`src/rtl/booth_product_acc.sv`:
```
// booth_product_acc
//   Accumulates TERMS consecutive signed products from the booth_multi
//   multiplier into a signed ACC_W-bit sum, presents the result on a
//   registered valid/ready port, then clears for the next group.
//
// Parameters
//   Size  : operand width of the upstream multiplier (product is 2*Size bits)
//   ACC_W : accumulator / result width, ACC_W >= 2*Size
//   TERMS : products summed per result, TERMS >= 1
//
// Ports
//   clk        : clock, rising edge
//   rst_n      : synchronous active-low reset
//   in_valid   : in_product is valid
//   in_ready   : a product is accepted this cycle (high while accumulating)
//   in_product : signed 2*Size-bit product
//   out_valid  : out_sum / out_ovf hold a completed result
//   out_ready  : downstream consumes the result
//   out_sum    : signed accumulated sum
//   out_ovf    : sticky signed-overflow flag for the group
//
// Build option
//   BOOTH_ACC_SAT_EN : when defined, the accumulator clamps to the signed
//                      range on overflow; otherwise it wraps modulo 2^ACC_W.
module booth_product_acc #(
  parameter int Size  = 4,
  parameter int ACC_W = 16,
  parameter int TERMS = 4
) (
  input  logic                     clk,
  input  logic                     rst_n,
  input  logic                     in_valid,
  output logic                     in_ready,
  input  logic signed [2*Size-1:0] in_product,
  output logic                     out_valid,
  input  logic                     out_ready,
  output logic signed [ACC_W-1:0]  out_sum,
  output logic                     out_ovf
);

  localparam int PROD_W = 2 * Size;
  localparam int CNT_W  = (TERMS > 1) ? $clog2(TERMS) : 1;
  localparam logic [CNT_W-1:0] LAST_CNT = CNT_W'(TERMS - 1);

  typedef enum logic {
    ST_ACC  = 1'b0,
    ST_HOLD = 1'b1
  } state_t;

  state_t state, state_nxt;

  logic signed [ACC_W-1:0] acc_p0;
  logic [CNT_W-1:0]        cnt_p0;
  logic                    ovf_p0;
  logic signed [ACC_W-1:0] sum_p1;
  logic                    ovf_p1;
  logic                    vld_p1;

  logic                    in_fire;
  logic                    out_fire;
  logic                    last_term;
  logic signed [ACC_W:0]   prod_ext;
  logic signed [ACC_W:0]   acc_ext;
  logic signed [ACC_W:0]   sum_wide;
  logic                    add_ovf;
  logic signed [ACC_W-1:0] acc_nxt;
  logic                    ovf_nxt;

`ifdef BOOTH_ACC_SAT_EN
  // The MSB of the one-bit-wider sum is the true sign, so it selects the rail.
  function automatic logic signed [ACC_W-1:0] saturate(input logic signed [ACC_W:0] s);
    if (s[ACC_W] != s[ACC_W-1]) begin
      if (s[ACC_W]) begin
        saturate = {1'b1, {(ACC_W-1){1'b0}}};
      end else begin
        saturate = {1'b0, {(ACC_W-1){1'b1}}};
      end
    end else begin
      saturate = s[ACC_W-1:0];
    end
  endfunction
`endif

  assign vld_p1    = (state == ST_HOLD);
  assign in_ready  = (state == ST_ACC);
  assign out_valid = vld_p1;
  assign out_sum   = sum_p1;
  assign out_ovf   = ovf_p1;

  assign in_fire   = in_valid & (state == ST_ACC);
  assign out_fire  = out_ready & vld_p1;
  assign last_term = (cnt_p0 == LAST_CNT);

  // ---- stage p0: accumulate one product at ACC_W+1 bits ----
  assign prod_ext = {{(ACC_W + 1 - PROD_W){in_product[PROD_W-1]}}, in_product};
  assign acc_ext  = {acc_p0[ACC_W-1], acc_p0};
  assign sum_wide = acc_ext + prod_ext;
  assign add_ovf  = sum_wide[ACC_W] ^ sum_wide[ACC_W-1];
  assign ovf_nxt  = ovf_p0 | add_ovf;

  always_comb begin
    acc_nxt = sum_wide[ACC_W-1:0];
`ifdef BOOTH_ACC_SAT_EN
    acc_nxt = saturate(sum_wide);
`endif
  end

  always_comb begin
    state_nxt = state;
    case (state)
      ST_ACC:  if (in_fire && last_term) state_nxt = ST_HOLD;
      ST_HOLD: if (out_fire)             state_nxt = ST_ACC;
      default:                           state_nxt = ST_ACC;
    endcase
  end

  always_ff @(posedge clk) begin
    if (!rst_n) begin
      state <= ST_ACC;
    end else begin
      state <= state_nxt;
    end
  end

  // The counter holds at TERMS-1 on the final term and clears on the
  // output handshake, so it never leaves 0..TERMS-1.
  always_ff @(posedge clk) begin
    if (!rst_n) begin
      acc_p0 <= '0;
      cnt_p0 <= '0;
      ovf_p0 <= 1'b0;
      sum_p1 <= '0;
      ovf_p1 <= 1'b0;
    end else if (in_fire) begin
      acc_p0 <= acc_nxt;
      ovf_p0 <= ovf_nxt;
      if (last_term) begin
        // ---- stage p1: capture finished group for the output port ----
        sum_p1 <= acc_nxt;
        ovf_p1 <= ovf_nxt;
      end else begin
        cnt_p0 <= cnt_p0 + CNT_W'(1);
      end
    end else if (out_fire) begin
      acc_p0 <= '0;
      cnt_p0 <= '0;
      ovf_p0 <= 1'b0;
    end
  end

endmodule

```
`config.mk`:
```
export PLATFORM = ihp-sg13g2
export DESIGN_NAME = booth_product_acc
export DESIGN_NICKNAME = d
export VERILOG_FILES = /design/src/rtl/booth_product_acc.sv
export SDC_FILE = /design/constraint.sdc
export NUM_CORES = 1
export LEC_CHECK = 0
export BUFFER_PORTS_ARGS = -buffer_cell sg13g2_buf_4
export CAP_MARGIN = 15
export CORE_MARGIN = 20
export CORE_UTILIZATION = 40
export DETAILED_ROUTE_END_ITERATION = 6
export SYNTH_ARGS = -nofsm -noshare
export SYNTH_HDL_FRONTEND = slang
export SYNTH_SLANG_ARGS = --single-unit
```
`constraint.sdc`:
```
create_clock -name clk -period 3.5 [get_ports clk]
set_input_delay 0.175 -clock clk [delete_from_list [all_inputs] [get_ports clk]]
set_output_delay 0.175 -clock clk [all_outputs]
set_load 0.01 [all_outputs]
```
==> impl.org, run 1 <==
** Route
- Number of nets still failing antenna checks after routing :: 0
- Wires add up to roughly 11000 um.
- Dividing the detail-routed via count by the number of cells gives 6.125.
- First-pass iteration count of the detailed router :: 4
- After the first detailed-routing iteration, the DRC count stood at about 140.
- After detailed routing, the average wire length per cell comes to around 24 um.
- For this block, the via count after detailed routing is between 2000 and 3000.
- In the routed design, unresolved DRC markers number 0.

** STA
- The max-fanout violation count was 0.
- Setup repair after global routing left no endpoint under its margin.
- Max-Slew Margin vs Limit :: 0.8093
- Tmin final :: between 1.5 and 2 ns
- Derived from the worst setup path, the maximum achievable clock frequency is around 500 MHz.
- The final count of hold timing violations came to 0.
- Clock Skews :: roughly 0.012 ns
- Final Slew Violations :: 0
- Dividing the final minimum period by the clock period gives 0.5696.
- Setup violators final :: 0
- For the pin with the worst max-slew slack, the measured transition is roughly 0.48 ns.
- On the final layout, the worst hold slack is 0.1373 ns.
- Setup total negative slack on the finished layout was measured at 0 ns.

** Power
- Switching power summed over all nets :: 0.0002611 W
- In this run the power density over the cells is between 150 and 200 nW/um2.
- Sequential fraction of design power :: 0.589
- Proportion of power drawn by combinational gates :: 0.212
- Clock share of power :: 0.199
- Leakage power :: about 430 nW
- Worst voltage drop across the vdd grid :: about 2.3 mV
- Switching share of power :: 0.2473
- Internal :: ~0.00079 W

** Min path
- Hold wc startpoint :: rst_n
- In this run the worst hold path is classified as input pin to flip-flop.
- Number of stages on the worst hold path :: 2

** Layout
- Most frequent standard cell in the layout excluding fill and tap cells :: nand2_1
- Commonest non-fill, non-tap cells in the layout :: nand2_1, buf_4, dfrbpq_1, tiehi
- Combined area of the multi-input logic cells :: between 2000 and 3000 um2
- Final-layout fill cell count :: between 700 and 800
- Of the cells placed in the final design, the portion with a size suffix greater than 1 is 0.1116.
- Summing all flip-flop and latch instances after layout gives between 1500 and 2000 um2.
- Total Nets Final :: around 460
- Relative area change from synthesis to final layout :: 16.10%
- Number of diodes added for antenna fixing :: 0

** Synthesis
- Post-synthesis cell count :: ~370
- The cell area that synthesis handed to floorplanning was around 5100 um2.
- In this run, synthesis produced a sequential element count of 37.
- Post-synthesis average cell area :: around 14 um2
- Share of the yosys chip area belonging to registers :: 0.3552
- The netlist uses 35 different library cells.
- Synthesis warning total :: 1
- Most used flip-flop cell after synthesis :: dfrbpq_1

** Clock network
- The clock drives 37 sinks.
- The root buffer cell chosen for the clock tree is buf_4.
- The H-tree was split into 3 levels.
- TritonCTS created 9 clock buffers.
- TritonCTS built the clock tree.
- At the later pin of the worst-skew pair, clock insertion delay measures between 0.2 and 0.25 ns.
- Number of buffers added for setup after CTS :: 0
- The number of gates resized after CTS was 0.
- The clock passes through at most 2 buffers.
- After clock tree synthesis, the clock-pin slew on the worst setup and hold paths is approximately 0.05 ns.
- Number of hold buffers added after cts :: 0

** Global route
- Combined global-route utilization of all metal layers :: 0.06336
- Number of antenna violations at the first check in global routing :: 0
- Summed over all layers, the global routing overflow is 0.
- Entering global routing, the biggest net connects 9 pins.
- The number of global-route vias before repair came to roughly 2700.
- Wire length of the first global-routing pass :: between 15000 and 20000 um

** Worst setup path
- Series of cell instances along the critical path :: a22oi_1, o21ai_1, a221oi_1, a21oi_2, buf_1, buf_1, a21oi_2, o21ai_1, nor3_1, or4_1
- CP Max Fanout :: 8
- The most critical setup path has its startpoint at acc_p0[1]$_SDFFE_PN0P_.
- The worst setup path is launched from a flip-flop.
- In this design, the stage delay of the slowest critical-path cell is 0.23 ns.
- For the worst setup path, the data required time is roughly 3.6 ns.
- For the worst flop-to-flop path, the logic depth is 10.
- Worst-path cell with the longest stage delay :: dfrbpq_1
- STA classifies the critical path endpoint as a flip-flop.
- Data on the critical path arrives at its endpoint at roughly 2.1 ns.
- Start of the worst register-to-register path :: acc_p0[1]$_SDFFE_PN0P_
- The setup path with the least slack is of type flip-flop to flip-flop.

** Flow run
- Across the run, the number of max-cap violations was 0.

** Floorplan
- Across the placement rows, the number of tap cells is 0.
- The die covers 23400 um2.
- For this design the top-level I/O count stands at 31.
- After floorplanning, the core was sized to cover 12370 um2.
- The die is about 150 um wide.
- Count of standard-cell rows :: 29
- In this run the vertical extent of the chip is between 150 and 200 um.
- Effective utilization at floorplan :: 0.4128

** Placement
- Total half-perimeter wirelength after legalization and detailed placement :: 8319 um
- In this run the tool buffered the top-level ports with 30 buffer cells.
- Routability-driven placement finished with a final weighted congestion of 0.4940.

** Run status
- The run finished with clean final reports.
## metrics by stage
stage / std cells / worst slack (ns) / power [W] / utilization / area, um2
after floorplan: 405 / 1.974 / 0.0007964 / - / 5365
after global placement: 436 / 1.595 / 0.0008457 / 0.4674 / 5779
after detailed placement: 436 / 1.515 / 0.0008482 / 0.4674 / 5779
after CTS: 448 / 1.521 / 0.001057 / 0.4792 / 5926
after global routing: 448 / 1.340 / 0.001101 / 0.4792 / 5926
final: 448 / 1.506 / 0.001056 / 0.4792 / 5926
## layer usage
metal / routed length, um / track usage / share of wire / vias up
Metal5: 3 / 0 / 0.00028 / -
Metal4: 347 / 0 / 0.033 / 2
Metal1: - / - / - / 1456
Metal2: 5544 / 0.1565 / 0.52 / 1209
Metal3: 4740 / 0.1031 / 0.45 / 77
## flip-flops by register name, summed over array words and instances (netlist names)
register   count
acc_p0        16
cnt_p0         2
out_ovf        1
out_sum       16
out_valid      1
ovf_p0         1
## final cells by class
class	instances	area share
Multi-Input combinational cell	292	0.5046
Sequential cell	37	0.3059
Timing Repair Buffer	60	0.1102
Tie cell	37	0.04532
Clock buffer	9	0.02205
Inverter	10	0.009186
Clock inverter	3	0.002756
## kinds of logic after synthesis
group / after synthesis / synth area share
AO/OA/AOI/OAI: 82 / 0.1656
other: 1 / 0.001422
AND/OR/NAND/NOR: 185 / 0.3417
flip-flops: 37 / 0.3552
XOR/XNOR: 15 / 0.04266
buffers and inverters: 39 / 0.05759
multiplexers: 10 / 0.03591
## path summary, 6_finish.rpt
check,endpoint,slack (ns)
worst max-delay path,out_sum[15]$_SDFFE_PN0P_,1.51
worst min-delay path,cnt_p0[0]$_SDFFE_PN0P_,0.14
worst max register to register,out_sum[15]$_SDFFE_PN0P_,1.51
worst min register to register,out_sum[6]$_SDFFE_PN0P_,0.29
## worst max-delay path, delay by kind of cell (launching register included)
family          cells  cell delay (ns)
buf+inv             2             0.38
compound gates      6             1.00
simple gates        2             0.28
flops               1             0.23
## power by group through the flow
| stage | clock network (W) | logic, W | registers, W |
|---|---|---|---|
| finish | 0.000210 | 0.000224 | 0.000622 |
| global route | 0.000233 | 0.000245 | 0.000624 |
| CTS | 0.000215 | 0.000220 | 0.000621 |
| detailed placement | 0 | 0.000219 | 0.000629 |
| global placement | 0 | 0.000217 | 0.000629 |
| floorplan | 0 | 0.000174 | 0.000623 |
## cells in the mapped netlist (9+ instances only)
master    number  area share
a22oi_1       10       0.021
nor3_1        13       0.023
or2_1          9       0.016
nand3_1       22       0.039
and2_1         9       0.016
xnor2_1       13       0.037
nand4_1        9       0.019
mux2_1         9       0.032
nor2_1        29       0.041
buf_1         21       0.030
inv_1         10       0.011
nand2_1       43       0.061
dfrbpq_1      37        0.36
o21ai_1       30       0.053
a21oi_1       24       0.043
Note: power is estimated with default switching activity, not from simulation.
==> inputs of run 2 (changes only) <==
clock period = 1.8 ns   (was 3.5 ns; I/O delays follow)
==> run 2 against run 1 <==
Compared with the run above:
- sequential power rose by 93%
- critical path type unchanged
- clock power rose by 90%
- maximum frequency rose by 18%
- largest power group unchanged
- sequential share of layout area fell by 0.77 points
- highest routed layer is now Metal4
- sequential cell count did not move
==> impl.org, run 2 (same netlist as run 1, synthesis figures left out) <==
** Run status
- Run status :: finished, final reports clean

** Worst setup path
- Cell class contributing the biggest share of worst-path delay :: compound AO/OA/AOI/OAI gates
- The required time of the worst setup path came to 1.90 ns (-1.72 ns).
- CP Launch Type :: flip-flop
- The signal on the critical path passes through a22oi_1, o21ai_1, buf_2, a221oi_1, a21o_2, buf_8, o21ai_1, nor4_2, mux2_1, a21oi_1.
- Critical path arrival :: 1.79 ns (-0.32 ns)
- Biggest cell delay along the critical path :: 0.22 ns (about the same)
- The maximum fanout along the worst path was 8 (unchanged).
- Worst-path cell with the longest stage delay :: a221oi_1
- The number of buffer and inverter instances along the worst setup path was 2 (unchanged).
- CP endpoint kind :: flip-flop
- WS Path Type :: flip-flop to flip-flop
- In this design, the critical path's most frequently occurring cell is o21ai_1.

** Placement
- Placement-stage worst setup slack :: 0.04780 ns (-1.467 ns)
- The post-detailed-placement half-perimeter wirelength came to 8306 um (-0.15%).
- The number of buffers added on ports came to 30 (unchanged).
- Gp weighted congestion :: 0.4927 (-0.26%)
- Post-placement cell area :: 5890 um2 (+1.9%)

** STA
- Peak clock frequency supported by timing :: 591.5 MHz (+18%)
- The count of final setup violators was 0 (unchanged).
- Final Slew Violations :: 0 (unchanged)
- The fraction of the cycle the final worst path needs was 0.9392 (+0.3697).
- Max-Slew Margin vs Limit :: 0.8356 (+0.02638)
- The slew at the pin closest to its max-slew limit was 0.4121 ns (-0.06615 ns).
- The max-fanout violation count came to 0 (unchanged).
- The final count of hold timing violations came to 0 (unchanged).
- The worst path setup slack after routing was 0.1094 ns (-1.397 ns).
- Tmin final :: 1.691 ns (-0.3029 ns)
- The post-route setup TNS came to 0 ns (unchanged).
- Clock Skews :: 0.008449 ns (-0.003064 ns)

** Layout
- Relative area change from synthesis to final layout :: 19.09%
- The total of fill cells in the finished design is 778 (+2.5%).
- Most frequent standard cell in the layout excluding fill and tap cells :: buf_1
- Total Nets Final :: 477 (+3.9%)
- The diode insertion count for antenna repair was 0 (unchanged).
- In the layout the commonest cells are buf_1, nand2_1, buf_4.
- Ratio of cells with drive above 1 in the final layout :: 0.1159 (+0.004273)
- The final cell area excluding filler cells was 6078 um2 (+2.6%).

** Global route
- The number of global-route vias before repair came to 2750 (+0.95%).
- The global-route track usage on Metal4 came to 0 (unchanged).
- The pin count of the biggest net entering global routing is 9 (unchanged).
- The Metal3 track demand over resource was 0.1016 (-0.001486).
- Wire length of the first global-routing pass :: 16910 um (-0.89%)
- The total global-route track usage came to 0.06247 (-0.0008888).
- Overflow left after global routing :: 0 (unchanged)
- Number of antenna violations at the first check in global routing :: 0 (unchanged)
- Global route hottest layer :: Metal2
- The Metal2 layer usage reported by global route is 0.1544 (-0.002144).

** Min path
- Tightest Hold Check Type :: input pin to flip-flop

** Power
- Power density of the placed cells :: 339.4 nW/um2 (+91%)
- The sequential fraction of design power is 0.584 (-0.005).
- Switching power summed over all nets :: 0.0004994 W (+91%)
- Internal :: 0.001563 W (+97%)
- The relative contribution of combinational cells to total power is 0.222 (+0.010).
- Switching share of power :: 0.2421 (-0.005240)
- Worst voltage drop across the vdd grid :: 6.014 mV (+160%)
- Clock share of power :: 0.194 (-0.005)
- Leakage power :: 411.7 nW (-3.4%)

** Floorplan
- The number of core rows is 29 (unchanged).
- Die ar. :: 23400 um2 (unchanged)
- Core ar. :: 12370 um2 (unchanged)
- The initial cell density of the core was 0.4128 (unchanged).
- The horizontal die dimension is 153.0 um (unchanged).
- The overall die height came to 153.0 um (unchanged).
- The count of inserted tapcells came to 0 (unchanged).
- The I/O pin count was 31 (unchanged).

** Route
- Average wire per cell in the routed design :: 23.10 um (-2.7%)
- DR iter-0 viols :: 157 (+11%)
- First-pass iteration count of the detailed router :: 4 (unchanged)
- The total vias in the final route is 2860 (+4.2%).
- Wire length after detailed routing :: 10760 um (+1.2%)
- The final routed DRC violation total is 0 (unchanged).
- The via-per-instance ratio was 6.137 (+0.20%).
- Number of nets still failing antenna checks after routing :: 0 (unchanged)

** Clock network
- Clock tree synthesis selected as its root buffer the cell buf_4.
- The total CTS buffers was 9 (unchanged).
- The deepest clock path buffer count came to 2 (unchanged).
- The number of levels the H-tree was split into is 3 (unchanged).
- Later-pin clock latency in the skew report :: 0.23 ns (about the same)
- TritonCTS clock tree :: built
- Clock-pin slew on the worst setup and hold paths :: 0.04 ns (about the same)
- Sinks on Clock Net :: 37 (unchanged)

** Flow run
- Max Cap Violations :: 0 (unchanged)
==> run 2: cell type report <==
type / instances / area, um2 / share of cell area
clock buffers: 9 / 130.6 / 0.02149
clock inverters: 3 / 16.33 / 0.002687
tie cells: 37 / 268.5 / 0.04418
inverters: 10 / 54.43 / 0.008955
flip-flops and latches: 37 / 1813 / 0.2982
multi-input cells: 292 / 2992 / 0.4922
repair buffers: 78 / 803.8 / 0.1322
==> run 2: worst paths after layout <==
check	start	endpoint	slack, ns	depth (start not counted)
max reg2reg	acc_p0[1]$_SDFFE_PN0P_	acc_p0[13]$_SDFFE_PN0P_	0.11	10
min reg2reg	out_sum[6]$_SDFFE_PN0P_	out_sum[6]$_SDFFE_PN0P_	0.29	2
max	acc_p0[1]$_SDFFE_PN0P_	acc_p0[13]$_SDFFE_PN0P_	0.11	10
min	rst_n	cnt_p0[0]$_SDFFE_PN0P_	0.04	2
==> run 2: per-stage QoR <==
| step | total power, W | utilization | hold WS (ns) | std cells |
|---|---|---|---|---|
| after floorplan | 0.001549 | - | 0.2298 | 405 |
| after global placement | 0.001658 | 0.4763 | 0.2689 | 449 |
| after detailed placement | 0.001667 | 0.4763 | 0.2706 | 449 |
| after CTS | 0.002068 | 0.4882 | 0.02321 | 461 |
| after global routing | 0.002158 | 0.4916 | 0.009725 | 466 |
| final | 0.002063 | 0.4916 | 0.03756 | 466 |
==> run 2: power by group through the flow <==
stage          Sequential [W]  Clock, W  Combinational, W
2_1_floorplan         0.00121         0          0.000338
3_3_place_gp          0.00122         0          0.000440
3_5_place_dp          0.00122         0          0.000447
4_1_cts               0.00120  0.000413          0.000450
5_1_grt               0.00121  0.000443          0.000506
6_report              0.00120  0.000400          0.000459
==> run 2: worst reg2reg max path, stage by stage (launching register included) <==
cell and delay [ns]:
dfrbpq_1 0.21, a22oi_1 0.12, o21ai_1 0.09, buf_2 0.10, a221oi_1 0.22, a21o_2 0.17
buf_8 0.10, o21ai_1 0.09, nor4_2 0.20, mux2_1 0.20, a21oi_1 0.06
==> run 2: timing repair <==
| action | 4_1_cts | 5_1_grt |
|---|---|---|
| endpoints found under the hold margin | 0 | 0 |
| setup buffers | 0 | 5 |
| endpoints found under the setup margin | 0 | 19 |
| hold buffers | 0 | 0 |
| gates resized for setup | 0 | 2 |
==> run 2: routing by layer <==
layer / share of wire / wire length [um]
Metal2: 0.51 / 5449
Metal3: 0.44 / 4781
Metal4: 0.050 / 533
Metal5: 0 / 0
==> inputs of run 3 (changes only) <==
CAP_MARGIN = 20   (was 15)
clock period = 1.58 ns   (was 1.8 ns; I/O delays follow)
==> run 3 against run 2 <==
Compared with the run above:
- the flow now finishes with violations (setup timing)
- design area grew 5.6%
- non-clock buffer count grew 23
- global-route usage grew 0.27 points
- sequential power grew 14%
- via count grew 4.0%
- clock skew grew 0.0012 ns
- clock-buffer cell count is the same
- maximum frequency grew 3.7%
- critical endpoint unchanged
- largest power group unchanged
==> impl.org, run 3 (same netlist as run 1, synthesis figures left out) <==
** Run status
- Run status :: finished with violations
- The checks that failed: setup timing.

** Floorplan
- Core ar. :: 12370 um2 (unchanged)
- The I/O pin count is 31 (unchanged).
- Width of the die :: 153.0 um (unchanged)
- Die ar. :: 23400 um2 (unchanged)
- Tapcells inserted :: 0 (unchanged)
- Height of the die :: 153.0 um (unchanged)
- The initial cell density of the core came to 0.4128 (unchanged).
- Count of standard-cell rows :: 29 (unchanged)

** STA
- Setup repair after global routing could not meet its margin everywhere.
- Final Slew Violations :: 0 (unchanged)
- Max-Slew Margin vs Limit :: 0.8623 (+0.02671)
- The slew at the pin closest to its max-slew limit was 0.3451 ns (-0.06697 ns).
- The count of final setup violators was 8 (+8).
- Smallest setup slack after layout :: -0.05034 ns (-0.1597 ns)
- Peak clock frequency supported by timing :: 613.4 MHz (+3.7%)
- The worst hold-check slack is 0.06778 ns (+0.03022 ns).
- The final critical-path required period came to 1.630 ns (-0.06030 ns).
- The worst clock skew came to 0.009674 ns (+0.001225 ns).
- Max-fanout violation count :: 0 (unchanged)
- The fraction of the cycle the final worst path needs came to 1.032 (+0.09262).
- Count of final hold-check violations :: 0 (unchanged)

** Global route
- The number of global-route vias before repair came to 2917 (+6.1%).
- The Metal2 layer usage reported by global route came to 0.1587 (+0.004288).
- The global route total overflow was 0 (unchanged).
- Metal4 Resource Use GR :: 0.003314 (+0.003314)
- Global route hottest layer :: Metal2
- The total global-route track usage is 0.06518 (+0.002709).
- Metal3 Usage GRT :: 0.1053 (+0.003715)
- The pin count of the biggest net entering global routing is 9 (unchanged).
- The initial antenna violation count is 0 (unchanged).
- Wire length of the first global-routing pass :: 17600 um (+4.1%)

** Clock network
- # H-tree levels :: 3 (unchanged)
- The deepest clock path buffer count came to 2 (unchanged).
- Clock-pin slew on the worst setup and hold paths :: 0.04 ns (about the same)
- Total CTS buffers :: 9 (unchanged)
- The clock latency of the later-clocked register in the worst-skew pair is 0.24 ns (about the same).
- The post-cts hold buffer count was 0 (unchanged).
- The cell sitting at the root of the clock tree is a buf_4.
- TritonCTS clock tree :: built
- The number of clock sinks seen by CTS was 37 (unchanged).

** Placement
- The pre-CTS worst setup slack is -0.06636 ns (-0.1142 ns).
- Placed cells :: 464 (+3.3%)
- Total half-perimeter wirelength after legalization and detailed placement :: 8686 um (+4.6%)
- The number of buffers added on ports is 30 (unchanged).
- Gp weighted congestion :: 0.4894 (-0.67%)
- Post-placement cell area :: 6024 um2 (+2.3%)

** Layout
- From synthesis to final layout, the design area changed by 25.81%.
- The diode insertion count for antenna repair came to 0 (unchanged).
- Layout Cells excl Fill :: 489 (+4.9%)
- Commonest non-fill, non-tap cells in the layout :: buf_1, nand2_1, buf_4
- Total Nets Final :: 500 (+4.8%)
- Ratio of cells with drive above 1 in the final layout :: 0.1616 (+0.04567)
- Leaving out fill and tap cells, the most frequent cell in the layout is buf_1.
- Post-route standard cell area excluding fillers :: 6421 um2 (+5.6%)

** Worst setup path
- Series of cell instances along the critical path :: a22oi_1, o21ai_1, a221oi_1, a21oi_2, buf_8, a221oi_1, nor4_2, mux2_1, a21oi_1
- The worst-case reg-to-reg path depth came to 9 (-1).
- The worst setup path is launched from a flip-flop.
- The worst setup path is captured at a flip-flop.
- The critical path's largest stage delay is 0.24 ns (+0.02 ns).
- Critical path arrival :: 1.74 ns (-0.05 ns)
- In this design, the critical path's most frequently occurring cell is a221oi_1.
- On the critical path, the stage with the largest delay is an instance of nor4_2.
- The required time of the worst setup path was 1.69 ns (-0.21 ns).
- The maximum fanout along the worst path came to 6 (-2).
- WS Path Type :: flip-flop to flip-flop

** Route
- Metal4 WL post-DR :: 430 um (-19%)
- Total Metal3 wirelength after detailed routing :: 4889 um (+2.3%)
- The detailed-routing wirelength on Metal2 is 5981 um (+9.8%).
- Vias per cell :: 6.080 (-0.94%)
- The final routed DRC violation total is 0 (unchanged).
- Average wire per cell in the routed design :: 23.11 um (about the same)
- The final wirelength is 11300 um (+5.0%).
- The count of antenna-violating nets left after detailed routing is 0 (unchanged).
- First-pass iteration count of the detailed router :: 4 (unchanged)
- DR vias :: 2973 (+4.0%)
- The violation count after the first detailed-route iteration was 192 (+22%).

** Power
- The ratio of total power to cell area is 382.3 nW/um2 (+13%).
- The total power draw was 0.002455 W (+19%).
- Worst voltage drop across the vdd grid :: 3.666 mV (-39%)
- Leakage power :: 398.9 nW (-3.1%)

** Min path
- Number of stages on the worst hold path :: 3 (+1)
- The min-delay analysis places its worst path in the category input pin to flip-flop.

** Flow run
- Max Cap Violations :: 0 (unchanged)
-- run 3: cell types whose count changed in the layout (fill, tap and decap cells not counted), moves of 3 or more --
cell	change
buf_8	+6
buf_2	+9
nor3_2	+3
buf_1	+7
nor3_1	-3
-- run 3: cell type report --
| type | count | area, um2 |
|---|---|---|
| Multi-Input combinational cell | 292 | 3045 |
| Clock inverter | 3 | 16.33 |
| Inverter | 10 | 54.43 |
| Fill cell | 750 | 5944 |
| Timing Repair Buffer | 101 | 1092 |
| Tie cell | 37 | 268.5 |
| Sequential cell | 37 | 1814 |
| Clock buffer | 9 | 130.6 |
-- run 3: path summary, 6_finish.rpt --
path	start	endpoint	slack [ns]
worst min register to register	out_sum[6]$_SDFFE_PN0P_	out_sum[6]$_SDFFE_PN0P_	0.30
worst max register to register	acc_p0[1]$_SDFFE_PN0P_	acc_p0[13]$_SDFFE_PN0P_	-0.05
worst min-delay path	out_ready	out_valid$_SDFF_PN0_	0.07
worst max-delay path	acc_p0[1]$_SDFFE_PN0P_	acc_p0[13]$_SDFFE_PN0P_	-0.05
-- run 3: metrics by stage --
step,TNS (ns),utilization
floorplan,0,-
global placement,0,0.4872
detailed placement,-0.4287,0.4872
CTS,-0.1799,0.5049
global route,-1.424,0.5193
finish,-0.2007,0.5193
-- run 3: power by group --
| group | internal, W | switching (W) | total [W] |
|---|---|---|---|
| registers | 0.00134 | 0.0000373 | 0.00137 |
| clock network | 0.000215 | 0.000250 | 0.000465 |
| logic | 0.000293 | 0.000323 | 0.000616 |
-- run 3: metal layers --
layer / vias up / share of wire
Metal5: - / 0
Metal4: 0 / 0.038
Metal1: 1539 / -
Metal2: 1343 / 0.53
Metal3: 91 / 0.43
-- run 3: critical path: cells and delay by family, from the launching register on --
family | cells | cell delay [ns]
DFF | 1 | 0.20
AOI/OAI and AO/OA | 6 | 0.76
buffers and inverters | 1 | 0.11
and+or+nand+nor | 1 | 0.24
muxes | 1 | 0.21
-- run 3: timing repair --
item | CTS | global route
setup endpoints to repair | 14 | 23
gates resized for setup | 7 | 16
setup buffers | 7 | 6
pin swaps | 12 | 18
